`config.mk`:
```
export PLATFORM = asap7
export DESIGN_NAME = mem_access_unit_flat
export DESIGN_NICKNAME = d
export VERILOG_FILES = /design/src/rtl/mem_access_unit_if.sv /design/src/rtl/mem_access_unit.sv /design/src/flat_wrapper.sv
export SDC_FILE = /design/constraint.sdc
export NUM_CORES = 1
export LEC_CHECK = 0
export BUFFER_PORTS_ARGS = -buffer_cell BUFx4_ASAP7_75t_R
export CORE_ASPECT_RATIO = 1.2
export CORE_MARGIN = 1
export CORE_UTILIZATION = 54
export CORNER = WC
export CTS_BUF_LIST = BUFx2_ASAP7_75t_R BUFx4_ASAP7_75t_R BUFx8_ASAP7_75t_R
export DETAILED_ROUTE_END_ITERATION = 10
export GPL_TIMING_DRIVEN = 0
export PLACE_DENSITY = 0.92
export SLEW_MARGIN = 20
export SYNTH_ARGS = -nofsm -noshare
export SYNTH_HDL_FRONTEND = slang
export SYNTH_SLANG_ARGS = --single-unit
```
`constraint.sdc`:
```
# times in ps, capacitances in fF
create_clock -name clk -period 790 [get_ports clk]
set_clock_uncertainty 15 [all_clocks]
set_input_delay 158 -clock clk [delete_from_list [all_inputs] [get_ports clk]]
set_output_delay 158 -clock clk [all_outputs]
set_load 10 [all_outputs]
```
`src/rtl/mem_access_unit_if.sv`:
```
// Pipeline/memory signal bundle for mem_access_unit: request fields from EX/MEM,
// the doubleword memory port, and the load/stall/fault results.
interface mem_access_unit_if;
  logic        MemRead;
  logic        MemWrite;
  logic [2:0]  funct3;
  logic [63:0] ALUresult;
  logic [63:0] storeData;
  logic        flush;
  logic [63:0] mem_addr;
  logic        mem_re;
  logic        mem_we;
  logic [63:0] mem_wdata;
  logic [63:0] mem_rdata;
  logic [63:0] loadData;
  logic        stall;
  logic        fault;

  modport master (
    output MemRead, MemWrite, funct3, ALUresult, storeData, flush, mem_rdata,
    input  mem_addr, mem_re, mem_we, mem_wdata, loadData, stall, fault
  );

  modport slave (
    input  MemRead, MemWrite, funct3, ALUresult, storeData, flush, mem_rdata,
    output mem_addr, mem_re, mem_we, mem_wdata, loadData, stall, fault
  );
endinterface

```
`src/rtl/mem_access_unit.sv`:
```
// Byte-addressed load/store front end for a doubleword data memory; sub-doubleword
// stores use a two-cycle read-modify-write. Optional macro MISALIGN_TRAP_EN traps misalignment.
module mem_access_unit #(
  parameter int DEPTH = 128
) (
  input logic             clk,
  input logic             reset,
  mem_access_unit_if.slave bus
);
  typedef enum logic {IDLE, WRITE} state_t;

  localparam logic [63:0] LIMIT = 64'(DEPTH) * 64'd8;

  state_t      state_reg, state_next;
  logic [63:0] buffer_reg, buffer_next;

  logic [2:0]  off;
  logic [2:0]  aoff;
  logic [1:0]  size_code;
  logic        request, illegal, out_of_range, fault_raw, access_ok;
  logic        is_load, is_sd, is_sub;
  logic [7:0]  be_base, be;
  logic [63:0] wdata_shift, merged, shifted, load_ext;

  assign off          = bus.ALUresult[2:0];
  assign size_code    = bus.funct3[1:0];
  assign request      = bus.MemRead | bus.MemWrite;
  assign out_of_range = (bus.ALUresult >= LIMIT);
  assign illegal      = (bus.MemRead & bus.MemWrite)
                      | (bus.MemWrite & bus.funct3[2])
                      | (bus.MemRead & (bus.funct3 == 3'b111));
  assign is_load = bus.MemRead & ~bus.MemWrite;
  assign is_sd   = bus.MemWrite & ~bus.MemRead & (bus.funct3 == 3'b011);
  assign is_sub  = bus.MemWrite & ~bus.MemRead & ~bus.funct3[2] & (size_code != 2'b11);

  // Misalignment either traps or is absorbed by clearing the offending offset bits.
  always_comb begin
    aoff = off;
`ifdef MISALIGN_TRAP_EN
    fault_raw = request & (illegal | out_of_range
              | ((size_code == 2'b01) & off[0])
              | ((size_code == 2'b10) & (off[1:0] != 2'b00))
              | ((size_code == 2'b11) & (off != 3'b000)));
`else
    fault_raw = request & (illegal | out_of_range);
    case (size_code)
      2'b01:   aoff = {off[2:1], 1'b0};
      2'b10:   aoff = {off[2], 2'b00};
      2'b11:   aoff = 3'b000;
      default: aoff = off;
    endcase
`endif
  end

  assign access_ok = ~bus.flush & ~fault_raw;

  always_comb begin
    case (size_code)
      2'b00:   be_base = 8'h01;
      2'b01:   be_base = 8'h03;
      2'b10:   be_base = 8'h0F;
      default: be_base = 8'hFF;
    endcase
  end

  assign be          = be_base << aoff;
  assign wdata_shift = bus.storeData << {aoff, 3'b000};
  assign shifted     = bus.mem_rdata >> {aoff, 3'b000};

  generate
    for (genvar gi = 0; gi < 8; gi++) begin : g_lane
      assign merged[gi*8 +: 8] = be[gi] ? wdata_shift[gi*8 +: 8] : bus.mem_rdata[gi*8 +: 8];
    end
  endgenerate

  always_comb begin
    case (bus.funct3)
      3'b000:  load_ext = {{56{shifted[7]}},  shifted[7:0]};
      3'b001:  load_ext = {{48{shifted[15]}}, shifted[15:0]};
      3'b010:  load_ext = {{32{shifted[31]}}, shifted[31:0]};
      3'b011:  load_ext = shifted;
      3'b100:  load_ext = {56'd0, shifted[7:0]};
      3'b101:  load_ext = {48'd0, shifted[15:0]};
      3'b110:  load_ext = {32'd0, shifted[31:0]};
      default: load_ext = 64'd0;
    endcase
  end

  always_ff @(posedge clk) begin
    if (reset) begin
      state_reg  <= IDLE;
      buffer_reg <= 64'd0;
    end else begin
      state_reg  <= state_next;
      buffer_reg <= buffer_next;
    end
  end

  always_comb begin
    state_next  = state_reg;
    buffer_next = buffer_reg;
    case (state_reg)
      IDLE: begin
        if (access_ok && is_sub) begin
          state_next  = WRITE;
          buffer_next = merged;
        end
      end
      WRITE:   state_next = IDLE;
      default: state_next = IDLE;
    endcase
  end

  always_comb begin
    bus.mem_addr  = 64'd0;
    bus.mem_re    = 1'b0;
    bus.mem_we    = 1'b0;
    bus.mem_wdata = 64'd0;
    bus.loadData  = 64'd0;
    bus.stall     = 1'b0;
    bus.fault     = 1'b0;
    if (!reset) begin
      bus.mem_addr = {3'b000, bus.ALUresult[63:3]};
      if (state_reg == WRITE) begin
        // Commit the merged doubleword unless the pipeline cancelled the store.
        bus.mem_we    = ~bus.flush;
        bus.mem_wdata = buffer_reg;
      end else begin
        bus.fault = fault_raw;
        if (access_ok) begin
          if (is_load) begin
            bus.mem_re   = 1'b1;
            bus.loadData = load_ext;
          end
          if (is_sd) begin
            bus.mem_we    = 1'b1;
            bus.mem_wdata = bus.storeData;
          end
          if (is_sub) begin
            bus.mem_re = 1'b1;
            bus.stall  = 1'b1;
          end
        end
      end
    end
  end
endmodule

```
`src/flat_wrapper.sv`:
```
// flat-port wrapper written by rule: the top's interface ports become plain ports
module mem_access_unit_flat 
#(
  parameter int DEPTH = 128
)
  (clk, reset, bus_MemRead, bus_MemWrite, bus_funct3, bus_ALUresult, bus_storeData, bus_flush, bus_mem_rdata, bus_mem_addr, bus_mem_re, bus_mem_we, bus_mem_wdata, bus_loadData, bus_stall, bus_fault);
  mem_access_unit_if bus_i ();
  input logic clk;
  input logic reset;
  input wire logic [$bits(bus_i.MemRead)-1:0] bus_MemRead;
  input wire logic [$bits(bus_i.MemWrite)-1:0] bus_MemWrite;
  input wire logic [$bits(bus_i.funct3)-1:0] bus_funct3;
  input wire logic [$bits(bus_i.ALUresult)-1:0] bus_ALUresult;
  input wire logic [$bits(bus_i.storeData)-1:0] bus_storeData;
  input wire logic [$bits(bus_i.flush)-1:0] bus_flush;
  input wire logic [$bits(bus_i.mem_rdata)-1:0] bus_mem_rdata;
  output wire logic [$bits(bus_i.mem_addr)-1:0] bus_mem_addr;
  output wire logic [$bits(bus_i.mem_re)-1:0] bus_mem_re;
  output wire logic [$bits(bus_i.mem_we)-1:0] bus_mem_we;
  output wire logic [$bits(bus_i.mem_wdata)-1:0] bus_mem_wdata;
  output wire logic [$bits(bus_i.loadData)-1:0] bus_loadData;
  output wire logic [$bits(bus_i.stall)-1:0] bus_stall;
  output wire logic [$bits(bus_i.fault)-1:0] bus_fault;
  assign bus_i.MemRead = bus_MemRead;
  assign bus_i.MemWrite = bus_MemWrite;
  assign bus_i.funct3 = bus_funct3;
  assign bus_i.ALUresult = bus_ALUresult;
  assign bus_i.storeData = bus_storeData;
  assign bus_i.flush = bus_flush;
  assign bus_i.mem_rdata = bus_mem_rdata;
  assign bus_mem_addr = bus_i.mem_addr;
  assign bus_mem_re = bus_i.mem_re;
  assign bus_mem_we = bus_i.mem_we;
  assign bus_mem_wdata = bus_i.mem_wdata;
  assign bus_loadData = bus_i.loadData;
  assign bus_stall = bus_i.stall;
  assign bus_fault = bus_i.fault;
  mem_access_unit #(.DEPTH(DEPTH)) u_core (.clk(clk), .reset(reset), .bus(bus_i));
endmodule
```
==> metrics.cfg, run 1 <==
[floorplan]
die_h_um = 19.89
dieArea_um2 = 336.2
row_count = 65
die_x_um = 16.91
initial_core_util_pct = 55.25
ioPinCount = 396
core_region_area_um2 = 260.6

[timing]
whs_ps = 75.58
min_period_ps = 828.9
min_period_over_period_pct = 104.9
finalSetupTns_ps = -3325
tightest_slew_ps = 125.2
fmax_ghz = 1.206
relSlewSlack_pct = 60.86
slew_violations = 0
hold_viol_final = 0
finalWorstSetupSlack_ps = -38.94
setup_viol = 125
rsz0062_at_grt = yes

[global_route]
grt-ovfl-total = 0
grt_pass1_wl_mm = 8.730
grtUsageTotal_pct = 21.45
grt_max_degree = 16
grt_pass1_vias = 15020

[worst_setup_path]
cp.required_ps = 617
endpoint_kind = primary output
critPathMaxFanout = 5
crit_arrival_ps = 656
crit_type = in2out
crit_path_start_kind = primary input

[detailed_routing]
wl_mm = 6.314
dr.pass1.iters = 5
vias_per_cell = 9.230
postRouteAntennaNets = 0
drc = 0
wl_m2_mm = 1.570
drt_iter0_markers = 716
vias = 16900
wire_per_inst_um = 3.448
m4_length_mm = 1.262
dr_wl_m3_mm = 2.722

[synthesis]
seq_area_frac_synth_pct = 13.16
synth_area_per_cell_um2 = 0.1076
netlist_area_um2 = 144.0
yosys-top-cells-area = DFFHQNx1, OA211x2, BUFx2
ys_warn_count = 1
synth_cells = 1338
ys_types = 36
synth_seq_cells = 65
synth_top_area_cell = DFFHQNx1
yosysTopAreaCellShare_pct = 13.16

[power_and_ir_drop]
total_power_uw = 274.1
power_density_nw_per_um2 = 1363
irDropWorstVdd_mv = 0.7236
p_leak_uw = 3.880

[clock_network]
path_clk_slew_ps = 37
cts_tree = built
clk_latency_ps = 94
root_buffer = BUFx4
htreeDepth = 3
clockBufferDepth = 2
numCtsBuffers = 9
cts.sinks = 65

[placement]
dpl_worst_slack_ps = -134.5
dp_hpwl_mm = 5.066
port_buffers = 387
gp_congestion = 0.7571

[cells_and_area]
area_growth_pct = 39.72
antennaDiodeCount = 0
final_common_cell = BUFx4
drive_above_1_share_pct = 59.32
layout.nets = 1896
post-route-util_pct = 77.20
largest_reg_flops = 64
final_cell_mix = BUFx4, BUFx2, AND3x1
fill_cells = 1267

[worst_hold_path]
hold_path.class = in2reg

[run_status]
status = finished with violations
violations = setup timing

[flow_run]
maxCapViolCount = 0

[final cells by class]
type | count | area [um^2] | area share [%]
clock buffers | 10 | 0.9914 | 0.4928
repair buffers | 411 | 55.04 | 27.36
multi-input cells | 919 | 100.0 | 49.71
clock inverters | 6 | 0.4082 | 0.2029
tie cells | 3 | 0.1312 | 0.06522
plain buffers | 211 | 18.46 | 9.175
well taps | 130 | 3.791 | 1.884
inverters | 76 | 3.412 | 1.696
flip-flops and latches | 65 | 18.95 | 9.421
[worst max-delay path, stage by stage]
cell	delay (ps)
BUFx4f	22
OR4x1	59
OR5x1	66
OR4x2	78
NOR2x2	24
AND4x2	73
BUFx6f	46
BUFx12f	30
AO32x1	47
BUFx12	47
[power by group]
part	switching [uW]	internal, uW	leakage [uW]
sequential	0.0000000000000408	76.3	0.162
clock	30.0	19.0	0.0215
combinational	78.0	67.0	3.70
[synthesized netlist by cell type]
cell type / n
AND2x2: 110
AND3x1: 137
AND4x1: 18
AND4x2: 1
AND5x1: 8
AND5x2: 1
AO211x2: 1
AO21x1: 122
AO221x1: 46
AO22x1: 16
AO32x1: 105
AOI21x1: 2
AOI22x1: 1
BUFx2: 188
BUFx3: 78
BUFx6f: 11
DFFHQNx1: 65
INVx1: 76
NAND2x1: 28
NOR2x1: 7
NOR2x2: 1
NOR3x1: 1
OA211x2: 119
OA21x2: 56
OA221x2: 1
OA31x2: 49
OAI21x1: 2
OR2x2: 16
OR3x1: 40
OR3x2: 1
OR4x1: 22
OR4x2: 2
OR5x1: 4
TIELOx1: 1
XNOR2x2: 1
XOR2x2: 1
[metal layers]
layer,part of all wire (%),up-vias,global-route usage [%]
M1,-,5690,-
M2,25,8149,42.04
M3,43,2425,40.94
M4,20,601,8.986
M5,11,25,13.01
M6,0.16,11,0.05708
M7,0.35,-,0.6810
[cells by family after synthesis]
kind of cell | after synthesis | synth area share (%)
other | 1 | 0.03038
buffers and inverters | 353 | 17.68
DFF | 65 | 13.16
and+or+nand+nor | 397 | 25.07
AOI/OAI and AO/OA | 520 | 43.83
xor gates and xnor gates | 2 | 0.2228
[final timing paths]
kind | cells after the start | end | slack (ps) | startpoint
hold reg to reg | 3 | u_core.buffer_reg[63]$_SDFFE_PP0P_ | 112 | u_core.buffer_reg[63]$_SDFFE_PP0P_
setup reg to reg | 7 | u_core.buffer_reg[11]$_SDFFE_PP0P_ | 301 | u_core.state_reg$_SDFF_PP0_
hold / removal | 2 | u_core.state_reg$_SDFF_PP0_ | 76 | reset
setup / recovery | 10 | bus_mem_wdata[28] | -39 | bus_ALUresult[30]
[timing repair]
item,CTS,global route
setup buffers,13,6
pin swaps,70,54
endpoints found under the setup margin,130,128
resized for setup,473,37
cloned,9,2
hold buffers,0,0
[metrics by stage]
stage | std cells | area, um^2
after detailed placement | 1857 | 191.1
after floorplan | 1340 | 147.9
final | 1831 | 201.2
after global routing | 1831 | 201.2
after global placement | 1857 | 191.1
after CTS | 1835 | 201.4
Power figures use the tool's default switching activity.
==> run 2, diff against run 1 <==
Settings changed: ABC_CLOCK_PERIOD_IN_PS from default to 790, CELL_PAD_IN_SITES_DETAIL_PLACEMENT from default to 0, CELL_PAD_IN_SITES_GLOBAL_PLACEMENT from default to 1, CORE_UTILIZATION 54 to 39, PLACE_DENSITY 0.92 to 0.91.
==> metrics.cfg, run 2 (synthesized netlist as in run 1, its figures left out) <==
[clock_network]
numCtsBuffers = 9  ; unchanged
path_clk_slew_ps = 37  ; about the same
clk_latency_ps = 100  ; +5 ps
root_buffer = BUFx4
htreeDepth = 3  ; unchanged
cts_hold_buf = 0  ; unchanged
cts.sinks = 65  ; unchanged
cts_tree = built
clockBufferDepth = 2  ; unchanged

[cells_and_area]
antennaDiodeCount = 0  ; unchanged
drive_above_1_share_pct = 59.27  ; about the same
fill_cells = 2028  ; +60%
final_area_um2 = 200.9  ; -0.12%
final_cell_mix = BUFx4, BUFx2, AND3x1
largest_reg_flops = 64  ; unchanged
area_growth_pct = 39.55
final_common_cell = BUFx4
layout.nets = 1894  ; -0.11%
post-route-util_pct = 55.24  ; -22 points
fin_cells = 1853  ; +1.2%

[power_and_ir_drop]
combPwrFrac_pct = 53.8  ; -0.4 points
swShare_pct = 39.98  ; +0.59 points
p_leak_uw = 3.828  ; -1.3%
p_sw_uw = 110.6  ; +2.4%
total_power_uw = 276.6  ; +0.89%
irDropWorstVdd_mv = 0.6734  ; -6.9%
p_int_uw = 162.2  ; about the same
pwr-share-seq_pct = 27.6  ; -0.3 points
clockPowerShare_pct = 18.6  ; +0.7 points
power_density_nw_per_um2 = 1376  ; +1.0%

[detailed_routing]
m4_length_mm = 1.135  ; -10%
dr.pass1.iters = 4  ; -1
wl_m2_mm = 1.964  ; +25%
drc = 0  ; unchanged
routed.top_layer = M6
vias_per_cell = 8.936  ; -3.2%
vias = 16560  ; -2.0%
postRouteAntennaNets = 0  ; unchanged
wire_per_inst_um = 3.578  ; +3.8%
wl_mm = 6.630  ; +5.0%
dr_wl_m3_mm = 2.918  ; +7.2%
drt_iter0_markers = 574  ; -20%

[worst_setup_path]
path_cells = BUFx12f > OR4x1 > OR5x1 > OR4x2 > NOR2x2 > AND4x2 > BUFx6f > BUFx6f > AO32x1 > BUFx12
critPathMaxStageDelay_ps = 79  ; about the same
critPathMaxFanout = 5  ; unchanged
critPathSlowestCell = OR4x2
path_delay_family = simple AND/OR/NAND/NOR gates
crit_path_start_kind = primary input
critPathBufInv = 4  ; unchanged
crit_type = in2out
endpoint_kind = primary output
cp.required_ps = 617  ; about the same
crit_top_cell = BUFx6f
crit_arrival_ps = 651  ; -5 ps

[placement]
dpl_worst_slack_ps = -132.3  ; +2.156 ps
gp_congestion = 0.6900  ; -8.9%
dp_cells = 1881  ; +1.3%
dp_hpwl_mm = 5.492  ; +8.4%
port_buffers = 387  ; unchanged
placed_cell_area_um2 = 191.8  ; +0.37%

[timing]
min_period_over_period_pct = 104.3  ; -0.67 points
setup_viol = 124  ; -0.80%
slew_violations = 0  ; unchanged
tightest_slew_ps = 117.5  ; -7.745 ps
hold_viol_final = 0  ; unchanged
relSlewSlack_pct = 63.28  ; +2.4 points
rsz0062_at_grt = yes
min_period_ps = 823.6  ; -5.323 ps
finalWorstSetupSlack_ps = -33.62  ; +5.323 ps
fmax_ghz = 1.214  ; +0.65%

[floorplan]
ioPinCount = 396  ; unchanged
core_region_area_um2 = 363.7  ; +40%
dieArea_um2 = 450.4  ; +34%
die_x_um = 19.54  ; +16%
initial_core_util_pct = 39.59  ; -16 points
row_count = 77  ; +18%
die_h_um = 23.05  ; +16%

[global_route]
grt_max_degree = 16  ; unchanged
grt-ovfl-total = 0  ; unchanged
grt_pass1_wl_mm = 9.155  ; +4.9%
grtUsageTotal_pct = 16.97  ; -4.5 points
grt_pass1_vias = 14410  ; -4.0%

[run_status]
status = finished with violations
violations = setup timing

[worst_hold_path]
hold_path.class = in2reg

[flow_run]
maxCapViolCount = 0  ; unchanged

-- run 2: cell count changes in the layout (fill, tap and decap cells not counted), sizes merged --
| cell | delta |
|---|---|
| BUF | -3 |
| INV | +1 |
-- run 2: worst paths after layout --
| kind | startpoint | to | depth (start not counted) | slack (ps) |
|---|---|---|---|---|
| setup / recovery | bus_ALUresult[48] | bus_mem_wdata[7] | 10 | -34 |
| hold / removal | reset | u_core.state_reg$_SDFF_PP0_ | 2 | 72 |
| setup reg to reg | u_core.state_reg$_SDFF_PP0_ | u_core.buffer_reg[20]$_SDFFE_PP0P_ | 7 | 283 |
| hold reg to reg | u_core.buffer_reg[51]$_SDFFE_PP0P_ | u_core.buffer_reg[51]$_SDFFE_PP0P_ | 3 | 111 |
-- run 2: layout make-up --
cell class | instances | area [um^2] | share of cell area [%]
plain buffers | 210 | 18.36 | 9.135
multi-input cells | 919 | 100.0 | 49.77
tie cells | 3 | 0.1312 | 0.06530
flip-flops and latches | 65 | 18.95 | 9.433
clock buffers | 9 | 0.9185 | 0.4571
repair buffers | 410 | 54.12 | 26.93
inverters | 76 | 3.412 | 1.698
clock inverters | 7 | 0.5540 | 0.2757
well taps | 154 | 4.491 | 2.235
-- run 2: layer usage --
layer	track usage (%)	vias up
M7	0	-
M6	0	0
M5	9.052	7
M4	6.891	468
M3	32.38	2075
M2	35.19	8322
M1	-	5686
-- run 2: through the flow --
| step | TNS [ps] | hold WS [ps] |
|---|---|---|
| after floorplan | 0 | 108.2 |
| after global placement | -12914 | 110.0 |
| after detailed placement | -12630 | 110.3 |
| after CTS | -4286 | 69.65 |
| after global routing | -4025 | 64.80 |
| final | -3159 | 71.99 |
-- run 2: what timing repair did --
item | in CTS | in global routing
endpoints found under the setup margin | 130 | 129
setup buffers | 14 | 2
gates cloned | 9 | 2
gates resized for setup | 457 | 46
pin swaps | 67 | 68
-- run 2: power by group through the flow --
stage	sequential [uW]	clock (uW)	combinational (uW)
4_1_cts	76.4	51.0	146
3_3_place_gp	79.6	0	143
5_1_grt	76.3	54.1	151
2_1_floorplan	79.6	0	91.8
3_5_place_dp	79.6	0	143
6_report	76.4	51.3	149
==> run 3, diff against run 2 <==
Settings changed: ABC_AREA from default to 1, CAP_MARGIN from default to 20, CORE_UTILIZATION 39 to 40.
==> metrics.cfg, run 3 <==
[cells_and_area]
final_common_cell = BUFx4
post-route-util_pct = 53.38  ; -1.9 points
final_cell_mix = BUFx4, NAND2x1, NOR2x1
largest_reg_flops = 64  ; unchanged
seqCellArea_um2 = 18.95  ; unchanged
drive_above_1_share_pct = 35.82  ; -23 points
layout.nets = 2367  ; +25%
area_growth_pct = 31.13
fill_cells = 2450  ; +21%
multi_input_area_um2 = 135.1  ; +35%
fin_cells = 2338  ; +26%
antennaDiodeCount = 0  ; unchanged

[global_route]
grt-ovfl-total = 0  ; unchanged
grt_max_degree = 20  ; +4
grtUsageTotal_pct = 15.03  ; -1.9 points
grt_pass1_vias = 15940  ; +11%
grt_pass1_wl_mm = 9.431  ; +3.0%

[synthesis]
netlist_area_um2 = 171.9  ; +19%
synth_seq_cells = 65  ; unchanged
yosysTopAreaCellShare_pct = 13.84  ; +0.68 points
synthMostInstantiatedCell = NAND2x1
synthFlopType = DFFHQNx1
ys_warn_count = 1  ; unchanged
synth_top_area_cell = NAND2x1
synth_cells = 1744  ; +30%
yosys-top-cells-area = NAND2x1, NOR2x1, AO21x1
synth_area_per_cell_um2 = 0.09857  ; -8.4%
seq_area_frac_synth_pct = 11.03  ; -2.1 points
ys_types = 30  ; -17%
synth_commonest_cells = NAND2x1, NOR2x1, AO21x1, AOI21x1, OAI21x1
async_flop_share_pct = 0  ; unchanged

[detailed_routing]
dr_wl_m3_mm = 3.167  ; +8.5%
drc = 0  ; unchanged
wire_per_inst_um = 2.853  ; -20%
vias = 17570  ; +6.1%
wl_mm = 6.671  ; +0.62%
vias_per_cell = 7.515  ; -16%
m4_length_um = 997  ; -12%
postRouteAntennaNets = 0  ; unchanged
wl_m2_mm = 2.091  ; +6.5%
drt_iter0_markers = 379  ; -34%
dr.pass1.iters = 4  ; unchanged

[timing]
fmax_ghz = 1.270  ; +4.6%
relSlewSlack_pct = 48.42  ; -15 points
min_period_over_period_pct = 99.65  ; -4.6 points
hold_viol_final = 0  ; unchanged
slew_violations = 0  ; unchanged
setup_viol = 0  ; -100%
min_period_ps = 787.3  ; -36.35 ps
tightest_slew_ps = 165.1  ; +47.58 ps
rsz0062_at_grt = yes

[floorplan]
die_h_um = 24.71  ; +7.2%
die_x_um = 20.92  ; +7.1%
row_count = 83  ; +7.8%
core_region_area_um2 = 422.3  ; +16%
initial_core_util_pct = 40.70  ; +1.1 points
ioPinCount = 396  ; unchanged
dieArea_um2 = 517.0  ; +15%

[placement]
port_buffers = 390  ; +0.78%
gp_congestion = 0.6512  ; -5.6%
dp_hpwl_mm = 5.796  ; +5.5%
dp_cells = 2302  ; +22%

[worst_setup_path]
crit_arrival_ps = 614  ; -36 ps
r2r_setup_slack_ps = 264  ; -18 ps
critPathMaxFanout = 10  ; +5
crit_type = in2out
worstSetupStartpoint = bus_ALUresult[1]
cp.required_ps = 617  ; about the same
endpoint_kind = primary output
r2r_start = u_core.state_reg$_SDFF_PP0_
critical_path.endpoint = bus_loadData[22]
reg2regPathDepth = 8  ; +1
crit_path_start_kind = primary input
r2r-end = u_core.buffer_reg[4]$_SDFFE_PP0P_

[clock_network]
clockBufferDepth = 2  ; unchanged
cts.sinks = 65  ; unchanged
cts_tree = built
htreeDepth = 3  ; unchanged
clk_latency_ps = 78  ; -21 ps
path_clk_slew_ps = 23  ; -14 ps
numCtsBuffers = 9  ; unchanged
root_buffer = BUFx8

[power_and_ir_drop]
p_leak_uw = 3.246  ; -15%
power_density_nw_per_um2 = 1540  ; +12%
irDropWorstVdd_mv = 0.9304  ; +38%

[flow_run]
maxCapViolCount = 0  ; unchanged

[run_status]
status = finished, final reports clean

[worst_hold_path]
hold_path.class = reg2reg

-- run 3: cell types whose count changed in the layout (fill, tap and decap cells not counted), sizes merged, moves of 49 or more --
| cell | before | now |
|---|---|---|
| NOR2 | 8 | 271 |
| NAND2 | 28 | 274 |
| AOI21 | 2 | 179 |
| OAI21 | 2 | 157 |
| AO21 | 122 | 240 |
| OA211 | 119 | 4 |
| AND3 | 137 | 25 |
| AO32 | 105 | 7 |
| INV | 83 | 149 |
| BUF | 629 | 574 |
| OA31 | 49 | 0 |
-- run 3: logic make-up after synthesis --
kind of cell,Yosys count,share of synthesized area [%]
simple gates,707,36.61
buf+inv,297,10.74
compound gates,674,41.60
other cells,1,0.02544
flops,65,11.03
-- run 3: metrics by stage --
stage	total power [uW]	setup slack (ps)	instance area [um^2]	hold slack, ps	TNS [ps]
after floorplan	215.6	35.26	172.0	81.31	0
after global placement	272.2	-113.2	216.6	86.08	-9072
after detailed placement	272.9	-116.2	216.6	87.11	-9388
after CTS	342.6	-0.2988	222.0	87.42	-0.2988
after global routing	355.2	-3.289	225.4	89.90	-15.96
final	347.2	2.732	225.4	86.70	0
-- run 3: critical path, stage by stage --
cell and delay, ps:
BUFx4 44, INVx3 30, NOR2x2 27, INVx2 24, BUFx6f 38, BUFx3 50
BUFx3 63, AOI21x1 31, OAI21x1 28, AO21x1 35, AOI21x1 15, BUFx4 57
-- run 3: per-layer routing --
metal	GRT usage, %	vias up	part of all wire (%)
M1	-	6551	-
M3	30.57	1566	47
M7	0.07541	-	0.045
M6	0.01213	2	0.030
M4	5.466	318	15
M2	31.16	9129	31
M5	6.052	4	6.1
-- run 3: timing repair --
item	in CTS	in global routing
setup endpoints to repair	126	124
hold buffers	0	0
gates cloned	0	2
pin swaps	6	12
setup buffers	9	11
resized for setup	112	82
-- run 3: cell type report --
| class | count | share of cell area, % |
|---|---|---|
| multi-input cells | 1381 | 59.93 |
| repair buffers | 412 | 19.20 |
| flip-flops and latches | 65 | 8.408 |
| plain buffers | 152 | 6.396 |
| inverters | 143 | 2.859 |
| well taps | 166 | 2.147 |
| clock buffers | 10 | 0.7761 |
| clock inverters | 6 | 0.2264 |
| tie cells | 3 | 0.05821 |
-- run 3: power breakdown --
group | internal [uW] | switching [uW]
clock | 36.4 | 33.2
sequential | 78.0 | 0.239
combinational | 80.5 | 116
-- run 3: how the worst min path moves through the flow --
stage / slack [ps] / cells after the start / startpoint / endpoint
floorplan: 81 / 3 / u_core.buffer_reg[35]$_SDFFE_PP0P_ / u_core.buffer_reg[35]$_SDFFE_PP0P_
global placement: 86 / 3 / u_core.buffer_reg[49]$_SDFFE_PP0P_ / u_core.buffer_reg[49]$_SDFFE_PP0P_
detailed placement: 87 / 3 / u_core.buffer_reg[33]$_SDFFE_PP0P_ / u_core.buffer_reg[33]$_SDFFE_PP0P_
CTS: 87 / 3 / u_core.buffer_reg[33]$_SDFFE_PP0P_ / u_core.buffer_reg[33]$_SDFFE_PP0P_
global route: 90 / 3 / u_core.buffer_reg[25]$_SDFFE_PP0P_ / u_core.buffer_reg[25]$_SDFFE_PP0P_
finish: 87 / 3 / u_core.buffer_reg[22]$_SDFFE_PP0P_ / u_core.buffer_reg[22]$_SDFFE_PP0P_
